`src/rtl/ula_16b_serial.sv`:
```
// ula_16b_serial: 16-bit 74181-style ALU built from one 4-bit slice reused over four nibble steps
module ula_74181 (
  input  logic [3:0] a_i,
  input  logic [3:0] b_i,
  input  logic [3:0] s_i,
  input  logic       m_i,
  input  logic       cn_i,
  output logic [3:0] f_o,
  output logic       cn4_o,
  output logic       aeqb_o
);
  logic [3:0] x, y;
  logic [4:0] c;
  // x/y are the slice's per-bit propagate/generate terms; carries are active-high inside, active-low at the pins
  always_comb begin
    x = a_i | (b_i & {4{s_i[0]}}) | (~b_i & {4{s_i[1]}});
    y = (a_i & ~b_i & {4{s_i[2]}}) | (a_i & b_i & {4{s_i[3]}});
    c = '0;
    c[0] = ~cn_i;
    for (int i = 0; i < 4; i++) c[i+1] = y[i] | (x[i] & c[i]);
    f_o = x ^ y ^ ({4{m_i}} | c[3:0]);
    cn4_o = ~c[4];
    aeqb_o = &f_o;
  end
endmodule

module ula_16b_serial (
  input  logic        clk,
  input  logic        rst_n,
  input  logic        start,
  input  logic [15:0] A,
  input  logic [15:0] B,
  input  logic [3:0]  S,
  input  logic        M,
  input  logic        Cn,
  output logic [15:0] F,
  output logic        Cn16,
  output logic        AeqB,
  output logic        busy,
  output logic        done
);
  typedef enum logic [1:0] {IDLE, RUN, DONE} state_t;
  state_t      state_q;
  logic [15:0] a_q, b_q, f_q;
  logic [3:0]  s_q;
  logic [1:0]  k_q;
  logic        m_q, cn_q, c_q, acc_q, cn16_q, aeqb_q, busy_q, done_q;
  logic [3:0]  nib_f_d;
  logic        nib_c_d, nib_eq_d, cn_d;
  assign cn_d = (k_q == 2'd0) ? cn_q : c_q;
  ula_74181 u_alu (
    .a_i   (a_q[{k_q, 2'b00} +: 4]),
    .b_i   (b_q[{k_q, 2'b00} +: 4]),
    .s_i   (s_q),
    .m_i   (m_q),
    .cn_i  (cn_d),
    .f_o   (nib_f_d),
    .cn4_o (nib_c_d),
    .aeqb_o(nib_eq_d)
  );
  // Request FSM: latch operands, step one nibble per RUN cycle, pulse done once, hold results in IDLE
  always_ff @(posedge clk) begin
    if (!rst_n) begin
      state_q <= IDLE;
      k_q     <= 2'd0;
      f_q     <= 16'h0000;
      acc_q   <= 1'b0;
      cn16_q  <= 1'b0;
      aeqb_q  <= 1'b0;
      busy_q  <= 1'b0;
      done_q  <= 1'b0;
    end else begin
      case (state_q)
        IDLE: if (start) begin
          a_q     <= A;
          b_q     <= B;
          s_q     <= S;
          m_q     <= M;
          cn_q    <= Cn;
          k_q     <= 2'd0;
          f_q     <= 16'h0000;
          acc_q   <= 1'b1;
          busy_q  <= 1'b1;
          state_q <= RUN;
        end
        RUN: begin
          f_q[{k_q, 2'b00} +: 4] <= nib_f_d;
          c_q   <= nib_c_d;
          acc_q <= acc_q & nib_eq_d;
          k_q   <= k_q + 2'd1;
          if (k_q == 2'd3) begin
            cn16_q  <= nib_c_d;
            aeqb_q  <= acc_q & nib_eq_d;
            busy_q  <= 1'b0;
            done_q  <= 1'b1;
            state_q <= DONE;
          end
        end
        DONE: begin
          done_q  <= 1'b0;
          state_q <= IDLE;
        end
        default: state_q <= IDLE;
      endcase
    end
  end
  assign F    = f_q;
  assign Cn16 = cn16_q;
  assign AeqB = aeqb_q;
  assign busy = busy_q;
  assign done = done_q;
endmodule

```
`config.mk`:
```
export PLATFORM = ihp-sg13g2
export DESIGN_NAME = ula_16b_serial
export DESIGN_NICKNAME = d
export VERILOG_FILES = /design/src/rtl/ula_16b_serial.sv
export SDC_FILE = /design/constraint.sdc
export NUM_CORES = 1
export LEC_CHECK = 0
export BUFFER_PORTS_ARGS = -buffer_cell sg13g2_buf_2
export CAP_MARGIN = 20
export CORE_ASPECT_RATIO = 0.9
export CORE_MARGIN = 25
export CORE_UTILIZATION = 51
export CTS_BUF_LIST = sg13g2_buf_4
export CTS_CLUSTER_DIAMETER = 150
export DETAILED_ROUTE_END_ITERATION = 10
export PLACE_DENSITY = 0.82
export SLEW_MARGIN = 20
export SYNTH_ARGS = -nofsm -noshare
export SYNTH_HDL_FRONTEND = slang
export SYNTH_SLANG_ARGS = --single-unit
```
`constraint.sdc`:
```
create_clock -name clk -period 1.9 [get_ports clk]
set_clock_uncertainty 0.2 [all_clocks]
set_input_delay 0.095 -clock clk [delete_from_list [all_inputs] [get_ports clk]]
set_output_delay 0.095 -clock clk [all_outputs]
set_load 0.02 [all_outputs]
```
==> metrics, run 1 <==
initial core utilization=53.6%; number of remaining DRC errors=0; PwrDens=446 nW/um2; Syn Inst Count=between 200 and 300; final setup fails=0; global-route wire length before repair=17300 um; DP Worst Slack=0.0448 ns; DRT Metal2 WL=6290 um; Crit Path Category=flip-flop to flip-flop; max_cap viols=0; Slew HR=87.6%; post-synthesis sequential area ratio=57.1%; Fillers=422; failing checks=fanout limit; total number of vias=~2500; CTS root buffer=buf_4; clock slew at reported path FFs=0.04 ns; routed wire length=11300 um; leakage power=225 nW; unrepaired setup endpoints after global routing=yes; Ports=61; fin cells=454; unique cell type count in the Yosys netlist=26; Total Routing Usage GR=6.65%; die area=approximately 24000 um2; Final Hold Fails=0; largest net degree at the start of global routing=17; post-synth top area share=57.1%; Syn Std Cell Area=5490 um2; number of I/O port buffers=60; TritonCTS Sinks=64; Diodes inserted=0; class of the worst hold path=flip-flop to flip-flop; CTS Buffer Depth=2; Critical Path AT=1.78 ns; dpl cells=388; nets@finish=between 400 and 500; worst-skew pair later-pin latency=between 0.2 and 0.3 ns; vias in the first global route=2493; worst-path maximum fanout=3; via density per instance=between 5 and 6; Seq cells post-synth=64; Final min period=1.83 ns; Setup WS post-layout=approximately 0.067 ns; Setup crit start kind=flip-flop; dominant synthesized flop cell=dfrbpq_1; tap cells=0; Final ANT Viol Nets=0; status=finished with violations; Final period util=96.5%; CTS tree=done; row count=25; setup_tns=0 ns; die height=roughly 150 um; fin util=between 70% and 80%; Max Fclk=545 MHz; max-fanout violation count=1; share of post-route cells with drive strength above 1=19.2%; Metal3 wire length=4610 um; yosys synthesis warning count=1; initial antenna violation count=0; Worst setup EP type=flip-flop; ranking of synthesized cells by area=dfrbpq_1, mux2_1, mux4_1; first drt pass iteration count=4; width of the die=159 um; VDD IR max=roughly 5200 uV; Core Region=10300 um2; syn avg cell area=21.6 um2; Initial DRC Count=145; total gr overflow=0; CP required=1.84 ns; Layout area overhead=37.8%; DPL Wire Length=8070 um; Final Wtd Congestion=0.499; CTS buffer count=17; largest area contributor in the netlist=dfrbpq_1; Final Max Slew Viols=0; routed len/inst=24.9 um; Worst-Margin Slew=0.311 ns; WL Metal4=432 um; CTS H-Tree Depth=4
==> metal layers <==
layer	vias up	GRT usage, %	share of wire [%]
Metal5	-	0	0
Metal4	0	0	3.8
Metal3	71	9.53	41
Metal2	1090	18.2	56
Metal1	1310	-	-
==> critical path, cell delays in order (launching register included) <==
cell      delay [ns]
dfrbpq_2        0.20
buf_8           0.08
mux4_1          0.22
mux2_1          0.19
or2_1           0.11
a221oi_1        0.16
xor2_1          0.15
and4_1          0.15
nand3_1         0.11
o21ai_1         0.11
==> flip-flops by register name, summed over array words and instances, names as in the netlist, 2 cells and up <==
signal,flops
F,16
a_q,16
b_q,16
k_q,2
s_q,4
state_q,2
==> stage by stage <==
| stage | total power, W | hold WS [ns] | instance area, um2 |
|---|---|---|---|
| final | 0.00338 | 0.105 | 7570 |
| after global routing | 0.00353 | 0.123 | 7570 |
| after CTS | 0.00336 | 0.105 | 7480 |
| after detailed placement | 0.00269 | 0.0703 | 6560 |
| after global placement | 0.00267 | 0.0577 | 6560 |
| after floorplan | 0.00250 | -0.00943 | 5950 |
==> layout make-up <==
class	count	area [um2]	share of cell area (%)
clock buffers	17	247	3.26
tie cells	64	464	6.14
inverters	6	32.7	0.431
multi-input cells	173	2200	29.1
flip-flops and latches	64	3140	41.5
repair buffers	130	1480	19.6
==> power breakdown <==
group,switching (W),internal [W]
Sequential,0.0000800,0.00204
Combinational,0.000288,0.000346
Clock,0.000296,0.000324
Total,0.000664,0.00271
==> cell usage after synthesis (2+ instances only) <==
| master | count |
|---|---|
| inv_1 | 6 |
| buf_1 | 8 |
| nor2_1 | 23 |
| and3_1 | 2 |
| nand2_1 | 18 |
| or2_1 | 4 |
| o21ai_1 | 10 |
| xnor2_1 | 3 |
| mux4_1 | 8 |
| a22oi_1 | 8 |
| nand2b_1 | 5 |
| nor2b_1 | 3 |
| dfrbpq_1 | 64 |
| mux2_1 | 46 |
| nor3_1 | 5 |
| a21oi_1 | 16 |
| nand3_1 | 16 |
==> path summary, 6_finish.rpt <==
kind	slack, ns	start	depth (start not counted)	endpoint
worst min register to register	0.11	F[6]	2	F[6]
worst min-delay path	0.11	F[6]	2	F[6]
worst max-delay path	0.07	k_q[0]	9	AeqB
worst max register to register	0.07	k_q[0]	9	AeqB
==> timing repair <==
action,CTS,global route
hold endpoints to repair,46,0
setup endpoints to repair,0,11
hold buffers,41,0
setup buffers,0,8
resized for setup,0,6
==> cells by family (layout without fill, tap and decap cells) <==
logic type	count (synthesis)	in the layout	share of synthesized area (%)
other	1	64	0.132
muxes	54	54	20.7
AOI/OAI and AO/OA	36	36	6.37
buffers and inverters	16	153	2.64
DFF	64	64	57.1
xor gates and xnor gates	4	4	1.06
and+or+nand+nor	79	79	12.0
==> placed cells by master, fill, tap and decap left out <==
| cell type | netlist | routed |
|---|---|---|
| nor2b_1 | 3 | 3 |
| xor2_1 | 1 | 1 |
| and2_1 | 1 | 1 |
| nor4_1 | 1 | 1 |
| nor3_1 | 5 | 5 |
| or2_1 | 4 | 4 |
| dfrbpq_1 | 64 | 62 |
| a22oi_1 | 8 | 8 |
| nand2b_1 | 5 | 5 |
| tiehi | 1 | 64 |
| buf_8 | 0 | 3 |
| mux2_1 | 46 | 46 |
| and4_1 | 1 | 1 |
| dfrbpq_2 | 0 | 2 |
| mux4_1 | 8 | 8 |
| buf_1 | 8 | 21 |
| buf_2 | 1 | 65 |
| nand2_1 | 18 | 18 |
| buf_4 | 0 | 17 |
| nor2_1 | 23 | 23 |
| inv_1 | 6 | 6 |
| a21o_1 | 1 | 1 |
| a221oi_1 | 1 | 1 |
| xnor2_1 | 3 | 3 |
| dlygate4sd3_1 | 0 | 41 |
| nand3_1 | 16 | 16 |
| a21oi_1 | 16 | 16 |
| and3_1 | 2 | 2 |
| o21ai_1 | 10 | 10 |
Power figures use the tool's default switching activity.
==> run 2, diff against run 1 <==
- RECOVER_POWER: not set -> 25
==> metrics, run 2 (synthesized netlist as in run 1, its figures left out) <==
Final min period=1.83 ns (+0.0000979 ns); total gr overflow=0 (unchanged); most common cell after layout, fill and taps aside=tiehi; WHS Path Cells=2 (unchanged); total number of vias=2435 (-1.5%); first drt pass iteration count=4 (unchanged); routed wire length=11300 um (-0.45%); Worst R2R End=AeqB; Core Region=10300 um2 (unchanged); final setup fails=0 (unchanged); post-layout instance area=7530 um2 (-0.48%); Setup crit start kind=flip-flop; number of I/O port buffers=60 (unchanged); routed len/inst=24.8 um (-0.45%); number of remaining DRC errors=0 (unchanged); hold path start=F[11]; Register-to-Register Path Depth=9 (unchanged); CTS buffer count=17 (unchanged); reg2reg setup slack=0.07 ns (about the same); Final Wtd Congestion=0.499 (unchanged); max-fanout violation count=1 (unchanged); die height=148 um (unchanged); share of post-route cells with drive strength above 1=14.8% (-4.4 points); VDD IR max=5220 uV (about the same); vias in the first global route=2493 (unchanged); worst-path maximum fanout=3 (unchanged); CTS tree=done; Fillers=429 (+1.7%); fin util=73.5% (-0.35 points); PwrDens=447 nW/um2 (+0.18%); CTS Buffer Depth=2 (unchanged); Pwr Total=0.00337 W (-0.30%); die area=23700 um2 (unchanged); global-route wire length before repair=17300 um (unchanged); Layout area overhead=37.2%; CTS root buffer=buf_4; nets@finish=497 (unchanged); Critical Path AT=1.78 ns (about the same); DPL Wire Length=8070 um (unchanged); CTS H-Tree Depth=4 (unchanged); row count=25 (unchanged); Final period util=96.5% (about the same); Slew HR=87.6% (about the same); failing checks=fanout limit; status=finished with violations; FF-to-FF Start=k_q[0]; Worst-Margin Slew=0.311 ns (-0.000400 ns); initial core utilization=53.6% (unchanged); clock slew at reported path FFs=0.04 ns (about the same); Hold Crit Endpoint=F[11]; Worst setup EP type=flip-flop; TritonCTS Sinks=64 (unchanged); width of the die=159 um (unchanged); Final Max Slew Viols=0 (unchanged); Max Fclk=545 MHz (about the same); Diodes inserted=0 (unchanged); Total Routing Usage GR=6.65% (unchanged); leakage power=225 nW (-0.25%); DP Worst Slack=0.0448 ns (unchanged); Ports=61 (unchanged); initial antenna violation count=0 (unchanged); placed cell area=6560 um2 (unchanged); CP required=1.84 ns (about the same); Final ANT Viol Nets=0 (unchanged); Final Hold Fails=0 (unchanged); tap cells=0 (unchanged); Crit Path Category=flip-flop to flip-flop; Setup WS post-layout=0.0666 ns (-0.0000979 ns); worst-skew pair later-pin latency=0.28 ns (about the same); most frequent cells in the layout=tiehi, dfrbpq_1, mux2_1; via density per instance=5.36 (-1.5%); max_cap viols=0 (unchanged); Initial DRC Count=163 (+12%); class of the worst hold path=flip-flop to flip-flop; unrepaired setup endpoints after global routing=yes; largest net degree at the start of global routing=17 (unchanged)
==> run 2: worst max-delay path, cell delays in order, from the launching register on <==
cell	delay, ns
dfrbpq_2	0.20
buf_8	0.08
mux4_1	0.22
mux2_1	0.19
or2_1	0.11
a221oi_1	0.16
xor2_1	0.15
and4_1	0.15
nand3_1	0.11
o21ai_1	0.11
==> run 2: worst max-delay path by stage <==
stage,slack [ns],depth (start not counted),end,start
final,0.07,9,AeqB,k_q[0]
after global routing,-0.04,9,AeqB,k_q[0]
after CTS,0.03,10,F[2],k_q[0]
after detailed placement,0.04,10,F[2],k_q[0]
after global placement,0.08,10,F[2],k_q[0]
after floorplan,0.06,9,AeqB,k_q[0]
==> run 2: cell type report <==
type | instances | area [um2] | share of cell area (%)
sequential | 64 | 3140 | 41.7
inverter | 6 | 32.7 | 0.434
multi-input combinational | 173 | 2200 | 29.3
timing repair buffer | 130 | 1450 | 19.2
clock buffer | 17 | 247 | 3.28
tie | 64 | 464 | 6.17
==> run 2: what timing repair did <==
action / CTS / global route
endpoints found under the hold margin: 46 / 0
hold buffers: 41 / 0
gates resized for setup: 0 / 6
setup buffers: 0 / 8
endpoints found under the setup margin: 0 / 11
==> run 2: routing by layer <==
metal	vias up	global-route usage, %	routed length, um
Metal5	-	0	0
Metal4	0	0	477
Metal3	66	9.53	4540
Metal2	1059	18.2	6260
Metal1	1310	-	-
==> run 2: per-stage QoR <==
step	setup TNS, ns	hold WS, ns	cells
after floorplan	0	-0.00943	317
after global placement	0	0.0577	388
after detailed placement	0	0.0703	388
after CTS	0	0.105	446
after global routing	-0.0648	0.118	454
final	0	0.104	454
==> run 2: where the power goes <==
| part | switching, W | internal (W) | total, W |
|---|---|---|---|
| clock | 0.000295 | 0.000324 | 0.000619 |
| combinational | 0.000283 | 0.000342 | 0.000626 |
| sequential | 0.0000790 | 0.00204 | 0.00212 |
==> run 3, diff against run 2 <==
- MAX_ROUTING_LAYER: not set -> Metal4
==> metrics, run 3 (synthesized netlist as in run 1, its figures left out) <==
largest net degree at the start of global routing=17 (unchanged); Final period util=96.4% (about the same); most common cell after layout, fill and taps aside=tiehi; Pwr Total=0.00336 W (about the same); most frequent cells in the layout=tiehi, dfrbpq_1, mux2_1; Fillers=429 (unchanged); Worst-Margin Slew=0.307 ns (-0.00358 ns); status=finished with violations; Net Sw Power=0.000656 W (-0.26%); DRT Metal2 WL=6160 um (-1.7%); max_cap viols=0 (unchanged); width of the die=159 um (unchanged); Critical Path AT=1.77 ns (about the same); number of I/O port buffers=60 (unchanged); critical-path cell list=buf_8 > mux4_1 > mux2_1 > or2_1 > a221oi_1 > xor2_1 > and4_1 > nand3_1 > o21ai_1; nets@finish=497 (unchanged); Diodes inserted=0 (unchanged); P_int=0.00271 W (about the same); share of post-route cells with drive strength above 1=14.8% (unchanged); Worst setup EP type=flip-flop; combinational share of power=18.6% (about the same); top sig layer=Metal4; row count=25 (unchanged); TritonCTS Sinks=64 (unchanged); Sequential Power Share=63.1% (about the same); clock slew at reported path FFs=0.04 ns (about the same); tap cells=0 (unchanged); Final Max Slew Viols=0 (unchanged); leakage power=225 nW (unchanged); Register-to-Register Path Depth=9 (unchanged); Crit Path Category=flip-flop to flip-flop; die area=23700 um2 (unchanged); DPL Wire Length=8070 um (unchanged); Total Routing Usage GR=9.25% (+2.6 points); DP Worst Slack=0.0448 ns (unchanged); critical path's slowest cell=mux4_1; total number of vias=2440 (+0.21%); Setup WS post-layout=0.0677 ns (+0.00105 ns); CTS tree=done; worst-path maximum fanout=3 (unchanged); via density per instance=5.37 (+0.21%); Ports=61 (unchanged); max incr delay on CP=0.22 ns (about the same); WHS Path Cells=2 (unchanged); total gr overflow=0 (unchanged); Max Fclk=546 MHz (about the same); PwrDens=447 nW/um2 (about the same); Final ANT Viol Nets=0 (unchanged); WL Metal4=511 um (+7.1%); VDD IR max=5240 uV (+0.28%); CTS Buffer Depth=2 (unchanged); CTS buffer count=17 (unchanged); vias in the first global route=2522 (+1.2%); Sw Share=19.5% (-0.041 points); class of the worst hold path=flip-flop to flip-flop; Setup crit start kind=flip-flop; die height=148 um (unchanged); Slew HR=87.7% (+0.14 points); failing checks=fanout limit; worst-skew pair later-pin latency=0.28 ns (about the same); Initial DRC Count=164 (+0.61%); Clock power frac=18.3% (about the same); Final min period=1.83 ns (-0.00105 ns); Final Hold Fails=0 (unchanged); Core Region=10300 um2 (unchanged); CTS H-Tree Depth=4 (unchanged); final setup fails=0 (unchanged); first drt pass iteration count=4 (unchanged); max-fanout violation count=1 (unchanged); initial antenna violation count=0 (unchanged); Worst Hold Slack=0.105 ns (+0.000542 ns); CTS root buffer=buf_4; number of remaining DRC errors=0 (unchanged); Final Wtd Congestion=0.616 (+23%); unrepaired setup endpoints after global routing=yes; Metal3 wire length=4610 um (+1.6%); initial core utilization=53.6% (unchanged); CP required=1.84 ns (about the same); routed len/inst=24.8 um (about the same); global-route wire length before repair=17300 um (unchanged); Layout area overhead=37.2% (unchanged); routed wire length=11300 um (about the same)
[run 3: final timing paths]
kind,startpoint,endpoint,slack (ns)
min reg2reg,Cn16,Cn16,0.11
max reg2reg,k_q[0],AeqB,0.07
min,Cn16,Cn16,0.11
max,k_q[0],AeqB,0.07
[run 3: power groups by stage]
stage	clock [W]	sequential, W	combinational [W]
after floorplan	0	0.00212	0.000382
after global placement	0	0.00214	0.000530
after detailed placement	0	0.00214	0.000548
after CTS	0.000636	0.00212	0.000599
after global routing	0.000692	0.00214	0.000691
final	0.000616	0.00212	0.000627
[run 3: layout make-up]
cell class / count / area (um2) / area share (%)
clock buffers: 17 / 247 / 3.28
flip-flops and latches: 64 / 3140 / 41.7
repair buffers: 130 / 1450 / 19.2
tie cells: 64 / 464 / 6.17
inverters: 6 / 32.7 / 0.434
multi-input cells: 173 / 2200 / 29.3
[run 3: metal layers]
metal   track usage, %  vias to the layer above
Metal5               -                        -
Metal2            17.9                     1058
Metal1               -                     1313
Metal3            9.68                       69
Metal4               0                        0
[run 3: timing repair]
item | CTS | global route
hold endpoints to repair | 46 | 0
setup buffers | 0 | 8
setup endpoints to repair | 0 | 11
hold buffers | 41 | 0
resized for setup | 0 | 6
[run 3: worst max-delay path, delay by kind of cell (launching register included)]
family / cells / cell delay, ns
muxes: 2 / 0.41
and+or+nand+nor: 3 / 0.37
AOI/OAI and AO/OA: 2 / 0.27
DFF: 1 / 0.20
xor gates and xnor gates: 1 / 0.15
buffers and inverters: 1 / 0.08
[run 3: per-stage QoR]
step | std cells | util [%] | TNS, ns | instance area, um2
after floorplan | 317 | - | 0 | 5950
after global placement | 388 | 64.0 | 0 | 6560
after detailed placement | 388 | 64.0 | 0 | 6560
after CTS | 446 | 73.0 | 0 | 7480
after global routing | 454 | 73.5 | -0.0828 | 7530
final | 454 | 73.5 | 0 | 7530
